This run uses the ASAP7 PDK with modified .lib files. The gates' delay, capacitance and power values were changed, so the results differ from those of the original ASAP7. The other PDK files (.lef, .gds, wire RC) are unchanged.

`src/rtl/mobius_pkg.sv`:
```
// Shared types and sizing helpers for the binary Mobius transform engine.
// The optional popcount output is enabled by defining MOBIUS_WEIGHT_EN.
package mobius_pkg;

    typedef enum logic [1:0] {
        IDLE = 2'd0,
        RUN  = 2'd1,
        HOLD = 2'd2
    } state_t;

    // The round counter must be able to hold LOG2_N itself.
    function automatic int cnt_width(input int log2n);
        return $clog2(log2n + 1);
    endfunction

    function automatic int weight_width(input int log2n);
        return log2n + 1;
    endfunction

endpackage

```
`src/rtl/mobius_round.sv`:
```
// One Mobius round: butterfly on the upper half, then a perfect shuffle.
// Purely combinational; chained RPC times inside mobius_engine.
module mobius_round #(
    parameter int N = 512
) (
    input  logic [0:N-1] x,
    output logic [0:N-1] y
);

    always_comb begin
        y = '0;
        for (int i = 0; i < N / 2; i++) begin
            y[2*i]   = x[i];
            y[2*i+1] = x[i + N/2] ^ x[i];
        end
    end

endmodule

```
`src/rtl/mobius_engine.sv`:
```
// Handshaked binary Mobius transform (ANF <-> truth table) with RPC rounds per clock.
// Define MOBIUS_WEIGHT_EN to add the out_weight popcount port.
module mobius_engine
    import mobius_pkg::*;
#(
    parameter int LOG2_N = 9,
    parameter int RPC    = 1
) (
    input  logic                      clk,
    input  logic                      rst_n,
    input  logic                      in_valid,
    output logic                      in_ready,
    input  logic [0:(1<<LOG2_N)-1]    in_data,
    output logic                      out_valid,
    input  logic                      out_ready,
    output logic [0:(1<<LOG2_N)-1]    out_data
`ifdef MOBIUS_WEIGHT_EN
    ,
    output logic [weight_width(LOG2_N)-1:0] out_weight
`endif
);

    localparam int N  = 1 << LOG2_N;
    localparam int CW = cnt_width(LOG2_N);
    localparam logic [CW-1:0] RPC_C    = CW'(RPC);
    localparam logic [CW-1:0] LAST_CNT = CW'(LOG2_N - RPC);

    generate
        if (LOG2_N < 1 || RPC < 1 || RPC > LOG2_N || (LOG2_N % RPC) != 0) begin : g_bad_cfg
            $error("mobius_engine: RPC must satisfy 1 <= RPC <= LOG2_N and divide LOG2_N");
        end
    endgenerate

    state_t          state;
    logic [CW-1:0]   cnt;
    logic [0:N-1]    data_reg;
    logic [0:N-1]    stage [RPC+1];

    assign stage[0] = data_reg;

    generate
        for (genvar g = 0; g < RPC; g++) begin : g_round
            mobius_round #(.N(N)) u_round (
                .x (stage[g]),
                .y (stage[g+1])
            );
        end
    endgenerate

    // Handshake outputs depend only on the state register, never on in_valid/out_ready.
    assign in_ready  = (state == IDLE);
    assign out_valid = (state == HOLD);
    assign out_data  = data_reg;

    always_ff @(posedge clk or negedge rst_n) begin
        if (!rst_n) begin
            state    <= IDLE;
            cnt      <= '0;
            data_reg <= '0;
        end else begin
            case (state)
                IDLE: begin
                    if (in_valid) begin
                        data_reg <= in_data;
                        cnt      <= '0;
                        state    <= RUN;
                    end
                end
                RUN: begin
                    data_reg <= stage[RPC];
                    cnt      <= cnt + RPC_C;
                    if (cnt == LAST_CNT) begin
                        state <= HOLD;
                    end
                end
                HOLD: begin
                    if (out_ready) begin
                        state <= IDLE;
                    end
                end
                default: state <= IDLE;
            endcase
        end
    end

`ifdef MOBIUS_WEIGHT_EN
    localparam int WW = weight_width(LOG2_N);

    always_comb begin
        out_weight = '0;
        for (int i = 0; i < N; i++) begin
            out_weight = out_weight + WW'(data_reg[i]);
        end
    end
`endif

endmodule

```
`config.mk`:
```
export PLATFORM = asap7
export DESIGN_NAME = mobius_engine
export DESIGN_NICKNAME = d
export VERILOG_FILES = /design/src/rtl/mobius_pkg.sv /design/src/rtl/mobius_round.sv /design/src/rtl/mobius_engine.sv
export SDC_FILE = /design/constraint.sdc
export NUM_CORES = 1
export LEC_CHECK = 0
export BUFFER_PORTS_ARGS = -buffer_cell BUFx2_ASAP7_75t_R
export CAP_MARGIN = 30
export CORE_AREA = 1 1 33.8 34
export CORNER = TC
export DETAILED_ROUTE_END_ITERATION = 12
export DIE_AREA = 0 0 34.8 35
export PLACE_DENSITY = 0.69
export REMOVE_ABC_BUFFERS = 1
export SYNTH_ARGS = -nofsm -noshare
export SYNTH_HDL_FRONTEND = slang
export SYNTH_SLANG_ARGS = --single-unit
export TC_NLDM_LIB_FILES = /design/modified/asap7sc7p5t_AO_RVT_TT_nldm_211120.lib /design/modified/asap7sc7p5t_INVBUF_RVT_TT_nldm_220122.lib /design/modified/asap7sc7p5t_OA_RVT_TT_nldm_211120.lib /design/modified/asap7sc7p5t_SIMPLE_RVT_TT_nldm_211120.lib /design/modified/asap7sc7p5t_SEQ_RVT_TT_nldm_220123.lib
export TNS_END_PERCENT = 1
```
`constraint.sdc`:
```
# times in ps, capacitances in fF
create_clock -name clk -period 260 [get_ports clk]
set_input_delay 52 -clock clk [delete_from_list [all_inputs] [get_ports clk]]
set_output_delay 52 -clock clk [all_outputs]
set_load 2 [all_outputs]
```
`asap7_excerpts/config.mk`:
```
# From asap7/config.mk (excerpt)
# The design's config.mk overrides what is set with ?=.
export DONT_USE_CELLS          = *x1p*_ASAP7* *xp*_ASAP7*
export DONT_USE_CELLS          += SDF* ICG*
export IO_PLACER_H             ?= M4
export IO_PLACER_V             ?= M5
export MIN_ROUTING_LAYER       ?= M2
export MIN_CLK_ROUTING_LAYER   ?= M4
export MAX_ROUTING_LAYER       ?= M7
```
`asap7_excerpts/tech.lef`:
```
# From asap7/lef/asap7_tech_1x_201209.lef (excerpt)
LAYER M1
  TYPE ROUTING ;
  DIRECTION VERTICAL ;
  PITCH 0.036 ;
  WIDTH 0.018 ;
END M1
LAYER M2
  TYPE ROUTING ;
  DIRECTION HORIZONTAL ;
  WIDTH 0.018 ;
  PITCH 0.045 0.036 ;
END M2
LAYER M3
  TYPE ROUTING ;
  DIRECTION VERTICAL ;
  PITCH 0.036 ;
  WIDTH 0.018 ;
END M3
LAYER M4
  TYPE ROUTING ;
  DIRECTION HORIZONTAL ;
  PITCH 0.048 ;
  WIDTH 0.024 ;
END M4
LAYER M5
  TYPE ROUTING ;
  DIRECTION VERTICAL ;
  PITCH 0.048 ;
  WIDTH 0.024 ;
END M5
LAYER M6
  TYPE ROUTING ;
  DIRECTION HORIZONTAL ;
  PITCH 0.064 ;
  WIDTH 0.032 ;
END M6
LAYER M7
  TYPE ROUTING ;
  DIRECTION VERTICAL ;
  PITCH 0.064 ;
  WIDTH 0.032 ;
  TYPE ROUTING ;
  DIRECTION VERTICAL ;
END M7
# From asap7/lef/asap7sc7p5t_28_R_1x_220121a.lef (excerpt)
SITE asap7sc7p5t
  CLASS CORE ;
  SIZE 0.054 BY 0.270 ;
END asap7sc7p5t
```
`asap7_excerpts/setRC.tcl`:
```
# From asap7/setRC.tcl (excerpt)
# Resistance in kohm and capacitance in fF, per um of wire. Final timing uses extracted values instead.
set_layer_rc -layer M2 -resistance 4.62311E-02 -capacitance 1.84542E-01
set_layer_rc -layer M3 -resistance 3.63251E-02 -capacitance 1.53955E-01
set_layer_rc -layer M4 -resistance 2.03083E-02 -capacitance 1.89434E-01
set_layer_rc -layer M5 -resistance 1.93005E-02 -capacitance 1.71593E-01
set_layer_rc -layer M6 -resistance 1.18619E-02 -capacitance 1.76146E-01
set_layer_rc -layer M7 -resistance 1.25311E-02 -capacitance 1.47030E-01
set_wire_rc -signal -resistance 3.23151E-02 -capacitance 1.73323E-01
set_wire_rc -clock -resistance 5.13971E-02 -capacitance 1.44549E-01
```
`asap7_excerpts/modified/cells.lib`:
```
/* Modified .lib (not the original ASAP7 values) */
/* An excerpt, not the whole library; the values are the modified ones that the flow read. It holds,
   for a selection of cell families, the type with the most total area after synthesis of run 1. It
   also covers part of the worst setup path after synthesis of run 1. Delay tables are given for
   some arcs of that path, cut to the rows and columns near its slews and loads. Where several
   tables fit an arc's edges, the slowest sets its delay; tables that set no delay on this path are
   left out. The other tables are samples, cut to their first index points. All files have the units
   and conditions of the first. Everything else is left out. */
/* /design/modified/asap7sc7p5t_AO_RVT_TT_nldm_211120.lib (modified) */
library (asap7sc7p5t_AO_RVT_TT_nldm_211120) {
  delay_model : table_lookup;
  capacitive_load_unit (1,ff);
  leakage_power_unit : "1pW";
  time_unit : "1ps";
  voltage_unit : "1V";
  nom_voltage : 0.7;
  lu_table_template (delay_template_7x7_x1) {
    variable_1 : input_net_transition;
    variable_2 : total_output_net_capacitance;
  }
  cell (AO221x1_ASAP7_75t_R) {
    area : 0.1458;
    leakage_power () {
      value : 88.2132;
    }
    pin (Y) {
      direction : output;
      function : "(A1 * A2) + (B1 * B2) + (C)";
    }
    pin (A1) {
      direction : input;
      capacitance : 0.386966;
    }
    pin (A2) {
      direction : input;
      capacitance : 0.358837;
    }
    pin (B1) {
      direction : input;
      capacitance : 0.424626;
    }
    pin (B2) {
      direction : input;
      capacitance : 0.397662;
    }
    pin (C) {
      direction : input;
      capacitance : 0.39496;
    }
  }
  cell (AOI21x1_ASAP7_75t_R) {
    area : 0.11664;
    pin (Y) {
      direction : output;
      function : "(!A1 * !B) + (!A2 * !B)";
      timing () {
        related_pin : "B";
        timing_sense : negative_unate;
        timing_type : combinational;
        when : "(A1 * !A2)";
        cell_rise (delay_template_7x7_x1) {
          index_1 ("10, 20");
          index_2 ("0.36, 0.72");
          values ( \
            "7.93462, 9.05066", \
            "10.0694, 11.4581" \
          );
        }
      }
    }
    pin (A1) {
      direction : input;
      capacitance : 0.912266;
    }
    pin (A2) {
      direction : input;
      capacitance : 0.789897;
    }
    pin (B) {
      direction : input;
      capacitance : 0.930183;
    }
  }
}
/* /design/modified/asap7sc7p5t_INVBUF_RVT_TT_nldm_220122.lib (modified) */
library (asap7sc7p5t_INVBUF_RVT_TT_nldm_211120) {
  lu_table_template (delay_template_7x7_x1) {
    variable_1 : input_net_transition;
    variable_2 : total_output_net_capacitance;
  }
  power_lut_template (power_template_7x7_x1) {
    variable_1 : input_transition_time;
    variable_2 : total_output_net_capacitance;
  }
  cell (BUFx2_ASAP7_75t_R) {
    area : 0.0729;
    leakage_power () {
      value : 79.1271;
    }
    pin (Y) {
      direction : output;
      function : "A";
    }
    pin (A) {
      direction : input;
      capacitance : 0.400709;
    }
  }
  cell (BUFx6f_ASAP7_75t_R) {
    area : 0.1458;
    pin (Y) {
      direction : output;
      function : "A";
      timing () {
        related_pin : "A";
        timing_sense : positive_unate;
        timing_type : combinational;
        cell_fall (delay_template_7x7_x1) {
          index_1 ("20, 40");
          index_2 ("2.88, 5.76");
          values ( \
            "17.2209, 19.0179", \
            "22.0917, 23.9779" \
          );
        }
      }
    }
    pin (A) {
      direction : input;
      capacitance : 0.902153;
    }
  }
  cell (INVx1_ASAP7_75t_R) {
    area : 0.04374;
    leakage_power () {
      value : 32.23;
    }
    pin (Y) {
      direction : output;
      function : "!A";
      internal_power () {
        related_pin : "A";
        rise_power (power_template_7x7_x1) {
          index_1 ("5, 10");
          index_2 ("0.72, 1.44, 2.88");
          values ( \
            "0.0851032, 0.0873299, 0.0888342", \
            "0.0813659, 0.0834666, 0.0841099" \
          );
        }
      }
    }
    pin (A) {
      direction : input;
      capacitance : 0.415352;
    }
  }
  cell (INVx3_ASAP7_75t_R) {
    area : 0.0729;
    pin (Y) {
      direction : output;
      function : "!A";
      timing () {
        related_pin : "A";
        timing_sense : negative_unate;
        timing_type : combinational;
        cell_fall (delay_template_7x7_x1) {
          index_1 ("10, 20, 40");
          index_2 ("1.44, 2.88, 5.76");
          values ( \
            "7.90966, 10.2651, 14.1248", \
            "10.3149, 13.515, 18.4135", \
            "13.409, 17.8622, 24.5878" \
          );
        }
      }
    }
    pin (A) {
      direction : input;
      capacitance : 1.1838;
    }
  }
}
/* /design/modified/asap7sc7p5t_OA_RVT_TT_nldm_211120.lib (modified) */
library (asap7sc7p5t_OA_RVT_TT_nldm_211120) {
  lu_table_template (delay_template_7x7_x1) {
    variable_1 : input_net_transition;
    variable_2 : total_output_net_capacitance;
  }
  cell (OA211x2_ASAP7_75t_R) {
    area : 0.11664;
    pin (Y) {
      direction : output;
      function : "(A1 * B * C) + (A2 * B * C)";
      timing () {
        related_pin : "C";
        timing_sense : positive_unate;
        timing_type : combinational;
        when : "(A1 * A2 * B)";
        cell_fall (delay_template_7x7_x1) {
          index_1 ("5, 10, 20, 40");
          index_2 ("1.44, 2.88");
          values ( \
            "42.1866, 46.8092", \
            "44.0586, 48.7081", \
            "47.9986, 52.643", \
            "56.7424, 61.38" \
          );
        }
      }
    }
    pin (A1) {
      direction : input;
      capacitance : 0.336783;
    }
    pin (A2) {
      direction : input;
      capacitance : 0.356667;
    }
    pin (B) {
      direction : input;
      capacitance : 0.27173;
    }
    pin (C) {
      direction : input;
      capacitance : 0.279073;
    }
  }
  cell (OAI21x1_ASAP7_75t_R) {
    area : 0.11664;
    leakage_power () {
      value : 99.4604;
    }
    pin (Y) {
      direction : output;
      function : "(!A1 * !A2) + (!B)";
    }
    pin (A1) {
      direction : input;
      capacitance : 0.767556;
    }
    pin (A2) {
      direction : input;
      capacitance : 0.657223;
    }
    pin (B) {
      direction : input;
      capacitance : 0.862976;
    }
  }
}
/* /design/modified/asap7sc7p5t_SIMPLE_RVT_TT_nldm_211120.lib (modified) */
library (asap7sc7p5t_SIMPLE_RVT_TT_nldm_211120) {
  lu_table_template (delay_template_7x7_x1) {
    variable_1 : input_net_transition;
    variable_2 : total_output_net_capacitance;
  }
  power_lut_template (power_template_7x7_x1) {
    variable_1 : input_transition_time;
    variable_2 : total_output_net_capacitance;
  }
  cell (AND2x2_ASAP7_75t_R) {
    area : 0.08748;
    leakage_power () {
      value : 101.854;
    }
    pin (Y) {
      direction : output;
      function : "(A * B)";
      timing () {
        related_pin : "A";
        timing_sense : positive_unate;
        timing_type : combinational;
        cell_rise (delay_template_7x7_x1) {
          index_1 ("5, 10, 20");
          index_2 ("1.44, 2.88");
          values ( \
            "19.2292, 22.775", \
            "20.4278, 23.963", \
            "22.7123, 26.2414" \
          );
        }
      }
    }
    pin (A) {
      direction : input;
      capacitance : 0.367328;
    }
    pin (B) {
      direction : input;
      capacitance : 0.400005;
    }
  }
  cell (NAND2x1_ASAP7_75t_R) {
    area : 0.08748;
    leakage_power () {
      value : 39.2313;
    }
    pin (Y) {
      direction : output;
      function : "(!A) + (!B)";
      timing () {
        related_pin : "A";
        timing_sense : negative_unate;
        timing_type : combinational;
        cell_rise (delay_template_7x7_x1) {
          index_1 ("5, 10");
          index_2 ("0.72, 1.44, 2.88");
          values ( \
            "12.4525, 16.0096, 22.9474", \
            "14.511, 18.1848, 25.0994" \
          );
        }
      }
    }
    pin (A) {
      direction : input;
      capacitance : 0.881263;
    }
    pin (B) {
      direction : input;
      capacitance : 0.881395;
    }
  }
  cell (NOR2x1_ASAP7_75t_R) {
    area : 0.08748;
    leakage_power () {
      value : 46.7758;
    }
    pin (Y) {
      direction : output;
      function : "(!A * !B)";
      timing () {
        related_pin : "A";
        timing_sense : negative_unate;
        timing_type : combinational;
        cell_rise (delay_template_7x7_x1) {
          index_1 ("5, 10, 20");
          index_2 ("0.72, 1.44");
          values ( \
            "9.11622, 11.872", \
            "10.5931, 13.3707", \
            "12.938, 16.0287" \
          );
        }
      }
    }
    pin (A) {
      direction : input;
      capacitance : 0.741006;
    }
    pin (B) {
      direction : input;
      capacitance : 0.752713;
    }
  }
  cell (OR3x1_ASAP7_75t_R) {
    area : 0.08748;
    leakage_power () {
      value : 46.4297;
    }
    pin (Y) {
      direction : output;
      function : "(A) + (B) + (C)";
      timing () {
        related_pin : "A";
        timing_sense : positive_unate;
        timing_type : combinational;
        cell_rise (delay_template_7x7_x1) {
          index_1 ("5, 10");
          index_2 ("0.72, 1.44");
          values ( \
            "13.4377, 16.5286", \
            "15.1302, 18.2152" \
          );
        }
      }
    }
    pin (A) {
      direction : input;
      capacitance : 0.490952;
    }
    pin (B) {
      direction : input;
      capacitance : 0.459041;
    }
    pin (C) {
      direction : input;
      capacitance : 0.459279;
    }
  }
  cell (TIEHIx1_ASAP7_75t_R) {
    area : 0.04374;
    leakage_power () {
      value : 0.42088;
    }
    pin (H) {
      direction : output;
      function : "1";
    }
  }
  cell (XNOR2x2_ASAP7_75t_R) {
    area : 0.16038;
    leakage_power () {
      value : 182.133;
    }
    pin (Y) {
      direction : output;
      function : "(A * B) + (!A * !B)";
      timing () {
        related_pin : "A";
        timing_sense : positive_unate;
        timing_type : combinational;
        when : "B";
        cell_rise (delay_template_7x7_x1) {
          index_1 ("5, 10, 20");
          index_2 ("1.44, 2.88");
          values ( \
            "22.1207, 25.8538", \
            "23.287, 27.0197", \
            "25.5579, 29.2783" \
          );
        }
      }
      internal_power () {
        related_pin : "B";
        when : "!A";
        rise_power (power_template_7x7_x1) {
          index_1 ("5, 10");
          index_2 ("1.44, 2.88, 5.76");
          values ( \
            "0.421134, 0.427875, 0.434499", \
            "0.41773, 0.424191, 0.430572" \
          );
        }
      }
    }
    pin (A) {
      direction : input;
      capacitance : 0.690585;
    }
    pin (B) {
      direction : input;
      capacitance : 0.667647;
    }
  }
}
/* /design/modified/asap7sc7p5t_SEQ_RVT_TT_nldm_220123.lib (modified) */
library (asap7sc7p5t_SEQ_RVT_TT_nldm_220123) {
  lu_table_template (delay_template_7x7) {
    variable_1 : input_net_transition;
    variable_2 : total_output_net_capacitance;
  }
  power_lut_template (passive_power_template_7x1) {
    variable_1 : input_transition_time;
  }
  cell (DFFASRHQNx1_ASAP7_75t_R) {
    area : 0.37908;
    leakage_power () {
      value : 207.76;
    }
    pin (QN) {
      direction : output;
      function : "IQN";
      timing () {
        related_pin : "CLK";
        timing_sense : non_unate;
        timing_type : rising_edge;
        cell_rise (delay_template_7x7) {
          index_1 ("5, 10, 20");
          index_2 ("1.44, 2.88, 5.76");
          values ( \
            "55.3431, 63.7016, 77.5265", \
            "57.0317, 65.3958, 79.2216", \
            "60.3369, 68.692, 82.5131" \
          );
        }
      }
    }
    pin (CLK) {
      direction : input;
      capacitance : 0.421238;
      internal_power () {
        when : "(!D * !RESETN * !SETN * !QN)";
        rise_power (passive_power_template_7x1) {
          index_1 ("5, 10, 20");
          values ( \
            "0.240313, 0.237697, 0.233305" \
          );
        }
      }
    }
    pin (D) {
      direction : input;
      capacitance : 0.511128;
    }
    pin (RESETN) {
      direction : input;
      capacitance : 0.673209;
    }
    pin (SETN) {
      direction : input;
      capacitance : 0.9823;
    }
    ff (IQN,IQNN) {
      clear : "!SETN";
      clocked_on : "CLK";
      next_state : "!D";
      preset : "!RESETN";
    }
  }
}
```
# results with the modified .lib
# The excerpt's cells in the synthesized netlist of run 1
[synth_cells_by_type] lib_cell="DFFASRHQNx1" n=518 total_area_um2=196.363
[synth_cells_by_type] lib_cell="INVx1" n=1024 total_area_um2=44.790
[synth_cells_by_type] lib_cell="XNOR2x2" n=255 total_area_um2=40.897
[synth_cells_by_type] lib_cell="AO221x1" n=255 total_area_um2=37.179
[synth_cells_by_type] lib_cell="OAI21x1" n=259 total_area_um2=30.210
[synth_cells_by_type] lib_cell="AOI21x1" n=254 total_area_um2=29.627
[synth_cells_by_type] lib_cell="OA211x2" n=254 total_area_um2=29.627
[synth_cells_by_type] lib_cell="OR3x1" n=256 total_area_um2=22.395
[synth_cells_by_type] lib_cell="BUFx2" n=218 total_area_um2=15.892
[synth_cells_by_type] lib_cell="BUFx6f" n=5 total_area_um2=0.729
[synth_cells_by_type] lib_cell="AND2x2" n=3 total_area_um2=0.262
[synth_cells_by_type] lib_cell="NOR2x1" n=3 total_area_um2=0.262
[synth_cells_by_type] lib_cell="NAND2x1" n=2 total_area_um2=0.175
[synth_cells_by_type] lib_cell="INVx3" n=2 total_area_um2=0.146
[synth_cells_by_type] lib_cell="TIEHIx1" n=1 total_area_um2=0.044
[synth_cells_by_type] lib_cell="types not in the excerpt (9)" n=53 total_area_um2=4.855
[synth_cells_by_type] lib_cell="total" n=3362 total_area_um2=453.453

# Cell delays on the worst setup path before layout of run 1
# Ideal clock, no wire load.
[synth_path_start] kind="register to register" launch_clk_at_ps=0.0
[synth_path_arcs] lib_cell="DFFASRHQNx1" arc="CLK -> QN" edge_in_out="rise -> rise" input_slew_ps=0.0 output_load_fF=2.06 cell_delay_ps=57.2
[synth_path_arcs] lib_cell="INVx3" arc="A -> Y" edge_in_out="rise -> fall" input_slew_ps=31.2 output_load_fF=3.35 cell_delay_ps=16.9
[synth_path_arcs] lib_cell="OA21x2" arc="A1 -> Y" edge_in_out="fall -> fall" input_slew_ps=18.4 output_load_fF=3.48 cell_delay_ps=36.4
[synth_path_arcs] lib_cell="BUFx6f" arc="A -> Y" edge_in_out="fall -> fall" input_slew_ps=20.7 output_load_fF=4.65 cell_delay_ps=18.5
[synth_path_arcs] lib_cell="BUFx2" arc="A -> Y" edge_in_out="fall -> fall" input_slew_ps=8.2 output_load_fF=2.73 cell_delay_ps=18.1
[synth_path_arcs] lib_cell="OA211x2" arc="C -> Y" edge_in_out="fall -> fall" input_slew_ps=11.2 output_load_fF=0.93 cell_delay_ps=42.9
[synth_path_arcs] lib_cell="AOI21x1" arc="B -> Y" edge_in_out="fall -> rise" input_slew_ps=15.8 output_load_fF=0.51 cell_delay_ps=9.7
[synth_capture] arrival_time_ps=199.7 required_ps=239.8 setup_slack_ps=40.1

# results with the modified .lib
==> results of run 1 <==
-- power by group through the flow --
stage                     Clock, uW  Sequential [uW]  Combinational, uW
after floorplan                   0             5030               5620
after global placement            0             5740               9180
after detailed placement          0             5750               9280
after CTS                      1700             5710               9340
after global routing           1770             5810               9920
final                          1700             5760               9470
-- synthesized netlist by cell type, drive strengths merged --
master and number:
NOR2 3, DFFASRHQN 518, XNOR2 255, AO221 255, NAND2 2, AND3 2, AOI21 254, INV 1026
AND4 2, OA21 5, AND2 3, AO32 1, OA211 254, TIEHI 1, BUF 257, OR3 256
OR4 1, AO22 1, OAI21 259, AO21 7
-- sequential cells by signal, summed over array words and instances, names as in the netlist --
register  cells
cnt           4
out_data    512
state         2
-- path summary, 6_finish.rpt --
path,start,endpoint,cells after the start
worst max-delay path,state[0],out_data[162],7
worst min-delay path,in_data[285],out_data[285],4
worst max register to register,state[0],out_data[162],7
worst min register to register,out_data[284],out_data[284],1
max in group asynchronous,rst_n,out_data[199],4
min in group asynchronous,rst_n,out_data[236],3
-- logic make-up after synthesis --
| kind of cell | after synthesis |
|---|---|
| AO/OA/AOI/OAI | 1036 |
| XOR/XNOR | 255 |
| buffers and inverters | 1283 |
| flip-flops | 518 |
| other | 1 |
| AND/OR/NAND/NOR | 269 |
-- cell type report --
class | instances | area, um2 | share of cell area (%)
clock buffers | 39 | 11.78 | 2.059
inverters | 1026 | 45.08 | 7.880
flip-flops and latches | 518 | 196.4 | 34.32
multi-input cells | 1560 | 192.6 | 33.66
tie cells | 518 | 22.66 | 3.960
well taps | 303 | 8.835 | 1.544
clock inverters | 23 | 1.677 | 0.2931
repair buffers | 1179 | 93.12 | 16.28
-- routing by layer --
layer / global-route usage, % / vias up
M2: 36.15 / 21470
M1: - / 13330
M7: 0 / -
M6: 0 / 0
M4: 6.947 / 679
M3: 29.92 / 4554
M5: 4.684 / 10
-- repair_timing --
item | CTS | global route
endpoints found under the setup margin | 11 | 266
pin swaps | 3 | 49
hold buffers | 4 | 0
setup buffers | 4 | 15
cloned | 0 | 4
hold endpoints to repair | 32 | 0
resized for setup | 13 | 30
-- worst max-delay path: stages (launching register included) --
cell and delay [ps]:
DFFASRHQNx1 54, BUFx6f 18, INVx3 9, OA21x2 30, BUFx6f 19, BUFx12f 26, OA211x2 54, AOI21x1 10
-- per-stage QoR --
stage	util [%]	hold slack (ps)	cell area, um2	power [uW]	cells
detailed placement	51.89	48.54	554.8	15040	5079
global route	53.51	6.120	572.1	17500	5166
floorplan	-	31.26	456.4	10650	3622
global placement	51.89	49.01	554.8	14930	5079
CTS	53.22	4.754	569.0	16740	5147
finish	53.51	13.21	572.1	16930	5166
==> results.md, run 1 <==
* TritonCTS clock tree: done
* Max clock buf depth at 3
* Critical path peak fanout at 41
* Synth top area cells: DFFASRHQNx1 43%, INVx1 9.9%, XNOR2x2 9.0%, AO221x1 8.2%, OAI21x1 6.7%
* H-tree depth at 2
* Clk sinks at ~520
* Syn Inst Count at 3362
* Run status: finished, violations left
* Pwr dens at 29590 nW/um2
* # fillers at 5760
* Area Overhead vs Synth at 26.17%
* F_max at 3745 MHz
* Net Sw Frac at 43.49%
* Clk_skew at 7.105 ps
* Nets at between 5000 and 6000
* Largest net degree at the start of global routing at 80
* Total routed wirelength at 16770 um
* Final setup vio count at 43
* Power share of the clock group at 10.1%
* Initial DRC Count at between 1000 and 1500
* Crit end category: flop
* Via/cell ratio at 7.751
* Clk pin slew, worst setup/hold paths at 12 ps
* Root Buffer Master: BUFx8
* Post-synth top area share at 43.30%
* Count of final hold-check violations at 0
* Register area share after synthesis at a little over two fifths
* Synthesized area at about 450 um2
* Adder-cell share of the synthesized area at 0%
* Post-synthesis cell type count at 24
* Leakage at 0.2425 uW
* Commonest non-fill, non-tap cells in the layout: 1024 x INVx1, 1021 x BUFx2, 518 x DFFASRHQNx1, 518 x TIEHIx1, 259 x OAI21x1
* DIE WIDTH at 34.80 um
* Post-synthesis compound-gate area fraction at roughly 28%
* Most common cell after layout, fill and taps aside: INVx1
* Period utilization at 102.7%
* Setup TNS at -153.3 ps
* HP Class: in -> reg
* Ys Warns at 1
* Pre-CTS WS at 3.011 ps
* First-pass GRT wire length at between 20000 and 25000 um
* Fraction of layout cells with a size suffix above 1 at 36.19%
* Routed wire per std cell at 3.247 um
* Max Slew Vio Count at 0
* VDD IR max at roughly 16 mV
* Slew headroom at 52.65%
* Rows at 121
* Final worst slack at -6.996 ps
* Ant diodes at 0
* Antenna viol nets, final at 0
* M3 WL at 7684 um
* GRT Residual Overflow at 0
* Chip height at 35 um
* Combinational share of power at 55.9%
* Critical setup path kind: reg -> reg
* Sequential power share at about a third
* Failing checks: setup timing
* Post-synth top area cell: DFFASRHQNx1
* CP required at 309 ps
* Worst-Skew Late Latency at 71 ps
* Simple-gate portion of the synthesized area at 5.199%
* Vias in the first global route at 34600
* Syn_area_per_cell at 0.1349 um2
* Max layer used: M6
* Setup slack, reg-to-reg at -7 ps
* Xor-xnor portion of the synthesized cell area at 9.019%
* Die area at 1218 um2
* Wl on M2 at roughly 5300 um
* RePlAce Congestion at 0.6208
* Detailed-placement wirelength estimate at 13000 um
* Floorplan Core Area at between 1000 and 1500 um2
* Via count at between 40000 and 50000
* Startpoint Class: flop
* Critical path arrival at 316 ps
* FF+latch count, synth at 518
* RSZ-0062 raised after global routing: true
* Int Pwr at 9568 uW
* Max Cap Viol at 0
* Post-route minimum period at ~270 ps
* First-pass iteration count of the detailed router at 5
* Total CTS buffers at 36
* Total Routing Usage GR at between 10% and 20%
* IO Count at 1030
* DRC errors left at 0
* Largest family of logic cells by synthesized area: compound AO/OA/AOI/OAI gates
* M4 WL at between 2000 and 3000 um
* Buffers on Ports at between 1000 and 1500
* Starting density of the core at approximately 42%
* Worst-Margin Slew at 151.5 ps
* Switching power total at about 7400 uW
No activity file was read; power rests on OpenSTA's default activity.
==> run 2: changes to the inputs <==
- CORE_AREA: 1 1 33.8 34 -> 1 1 34.2 34.4
- DIE_AREA: 0 0 34.8 35 -> 0 0 35.2 35.4
- PLACE_DENSITY: 0.69 -> 0.8
- SYNTH_HIERARCHICAL: default -> 1
- SYNTH_MINIMUM_KEEP_SIZE: default -> 0
- TNS_END_PERCENT: 1 -> default
# results with the modified .lib
==> run 2 against run 1 <==
  * The run still ends with setup timing unresolved
  * Cell count grew 7.1%
  * Synthesized cell count up 47%
  * Setup slack lost 17 ps
  * Critical endpoint is now out_data[232]
  * Largest cell class is now multi-input combinational cells
  * Largest power group unchanged
==> results.md, run 2 <==
* RSZ-0062 raised after global routing: true
* Root Buffer Master: BUFx8
* First-pass iteration count of the detailed router at 5 (unchanged)
* M4 WL at 3360 um (+14%)
* Peak per-stage delay on the critical path at 58 ps (+4 ps)
* Crit path max-delay family: buffers and inverters
* Startpoint Class: flop
* TritonCTS clock tree: done
* Largest net degree at the start of global routing at 61 (-24%)
* Run status: finished, violations left
* Worst-Skew Late Latency at 75 ps (+4 ps)
* Critical path origin: state[1]
* Crit Reg-Reg Startpoint: state[1]
* Max clock buf depth at 3 (unchanged)
* Fraction of layout cells with a size suffix above 1 at 39.19% (+3.0 points)
* Critical path peak fanout at 40 (-2.4%)
* Ant diodes at 0 (unchanged)
* Nets at 5713 (+6.7%)
* M3 WL at 7910 um (+2.9%)
* Clk sinks at 518 (unchanged)
* Leakage at 0.2953 uW (+22%)
* Worst path cell trace: BUFx6f > BUFx12f > OAI21x1 > BUFx10 > BUFx6f > BUFx12f > NAND2x1 > OA21x2
* Critical setup path kind: reg -> reg
* Clk_skew at 7.591 ps (+0.4859 ps)
* Rows at 123 (+1.7%)
* DIE WIDTH at 35.20 um (+1.1%)
* RePlAce Congestion at 0.6507 (+4.8%)
* Most common cell after layout, fill and taps aside: BUFx2
* H-tree depth at 2 (unchanged)
* HP Class: in -> reg
* # fillers at 5417 (-6.0%)
* Main flop type after synthesis: DFFASRHQNx1
* Top-count cell post-synth: BUFx2
* CP max stage cell: DFFASRHQNx1
* FF+latch count, synth at 518 (unchanged)
* Post-synth top cells: 1084 x BUFx2, 518 x DFFASRHQNx1, 516 x INVx1
* Count of final hold-check violations at 0 (unchanged)
* Fraction of registers with async set/reset at 100.0% (unchanged)
* Detailed-placement wirelength estimate at 13230 um (+1.8%)
* Max reg flops at 512 (unchanged)
* Floorplan Core Area at 1101 um2 (+3.0%)
* Syn Inst Count at 4928 (+47%)
* Ys Warns at 33 (+32)
* Worst-Margin Slew at 135.4 ps (-16.10 ps)
* Vias in the first global route at 36190 (+4.6%)
* Total routed wirelength at 17020 um (+1.5%)
* Via count at 42190 (+5.4%)
* CP required at 311 ps (+2 ps)
* Post-route minimum period at 283.7 ps (+16.75 ps)
* GRT Residual Overflow at 0 (unchanged)
* Synthesized area at 577.4 um2 (+27%)
* Slew headroom at 57.68% (+5.0 points)
* Synth top area cells: DFFASRHQNx1 34%, BUFx2 14%, OA21x2 9.1%, AO21x1 7.8%, AND3x1 7.8%
* Pwr dens at 31750 nW/um2 (+7.3%)
* Failing checks: setup timing
* Critical path arrival at 334 ps (+18 ps)
* Register area share after synthesis at 34.01% (-9.3 points)
* HP Start: in_data[417]
* Chip height at 35.40 um (+1.1%)
* VDD IR max at 15.33 mV (-5.0%)
* Syn_area_per_cell at 0.1172 um2 (-13%)
* Period utilization at 109.1% (+6.4 points)
* Sequential cell area at 196.4 um2 (unchanged)
* Commonest non-fill, non-tap cells in the layout: 1025 x BUFx2, 518 x DFFASRHQNx1, 518 x TIEHIx1
* Crit end category: flop
* Post-synthesis cell type count at 23 (-4.2%)
* First-pass GRT wire length at 23300 um (+0.63%)
* Max Slew Vio Count at 0 (unchanged)
* Post-synth top area share at 34.01% (-9.3 points)
* CP bufs+invs at 5 (+1)
* Initial DRC Count at 1231 (-13%)
* Die area at 1246 um2 (+2.3%)
* Max Cap Viol at 0 (unchanged)
* Area of the multi-input gates at 239.8 um2 (+25%)
* DRC errors left at 0 (unchanged)
* Pre-CTS WS at 7.350 ps (+4.338 ps)
* Wl on M2 at 4798 um (-9.6%)
* Via/cell ratio at 7.623 (-1.6%)
* Area Overhead vs Synth at 6.717%
* Total Routing Usage GR at 15.46% (-0.25 points)
* Starting density of the core at 52.43% (+10 points)
* IO Count at 1030 (unchanged)
* Final setup vio count at 98 (+130%)
* Post-synth top area cell: DFFASRHQNx1
* Total CTS buffers at 38 (+5.6%)
* Antenna viol nets, final at 0 (unchanged)
* Clk pin slew, worst setup/hold paths at 15 ps (+3 ps)
* Final worst slack at -23.75 ps (-16.75 ps)
* Routed wire per std cell at 3.075 um (-5.3%)
* F_max at 3524 MHz (-5.9%)
* Total power at 19560 uW (+16%)
* Buffers on Ports at 1029 (unchanged)
## run 2: cell types whose count changed after synthesis, sizes merged, moves of 257 or more
cell,before,now
AND3,2,513
AO21,7,514
BUF,257,1568
INV,1026,517
NAND2,2,514
OA21,5,514
XOR2,0,257
## run 2: final timing paths
path | end | slack [ps] | cells after the start
setup / recovery | out_data[232] | -24 | 8
max in group asynchronous | out_data[348] | 183 | 3
min in group asynchronous | out_data[142] | 23 | 3
setup reg to reg | out_data[232] | -24 | 8
hold / removal | out_data[417] | 14 | 3
hold reg to reg | cnt[3] | 60 | 1
## run 2: cell type report
class                      instances  area share, %
clock inverter                    25         0.3763
timing repair buffer            1280          17.62
clock buffer                      44          2.172
tap                              308          1.458
tie                              518          3.677
sequential                       518          31.87
inverter                         517          3.897
multi-input combinational       2324          38.92
## run 2: tightest hold or removal path: stages
cell and delay [ps]:
BUFx2 12, AO21x1 14, OA21x2 25
## run 2: cells by family after synthesis
logic type,synth area share (%)
AO/OA/AOI/OAI,16.98
XOR/XNOR,7.786
buffers and inverters,25.54
flip-flops,34.01
other,0.007576
AND/OR/NAND/NOR,15.68
## run 2: what timing repair did
item | CTS | global route
setup endpoints to repair | 38 | 476
pin swaps | 0 | 11
hold buffers | 3 | 0
gates resized for setup | 56 | 252
hold endpoints to repair | 20 | 0
cloned | 1 | 22
setup buffers | 11 | 47
## run 2: where the power goes
part / switching, uW / internal [uW]
Sequential: 932 / 4010
Clock: 857 / 1010
Combinational: 6400 / 6360
Total: 8180 / 11400
## run 2: layer usage
layer	share of wire, %	track usage [%]
M7	0	0
M6	0.053	0
M5	5.5	5.255
M4	20	7.405
M3	46	29.74
M2	28	34.10
## run 2: per-stage QoR
step	std cells	utilization [%]	hold WS [ps]	instance area [um2]	setup TNS, ps
6_report	5534	55.96	13.69	616.1	-529.2
5_1_grt	5534	55.96	7.562	616.1	-1410
4_1_cts	5467	54.23	6.785	597.1	-600.9
3_5_place_dp	5383	52.57	52.48	578.9	0
3_3_place_gp	5383	52.57	53.63	578.9	0
2_1_floorplan	3877	-	31.26	475.2	-4667210
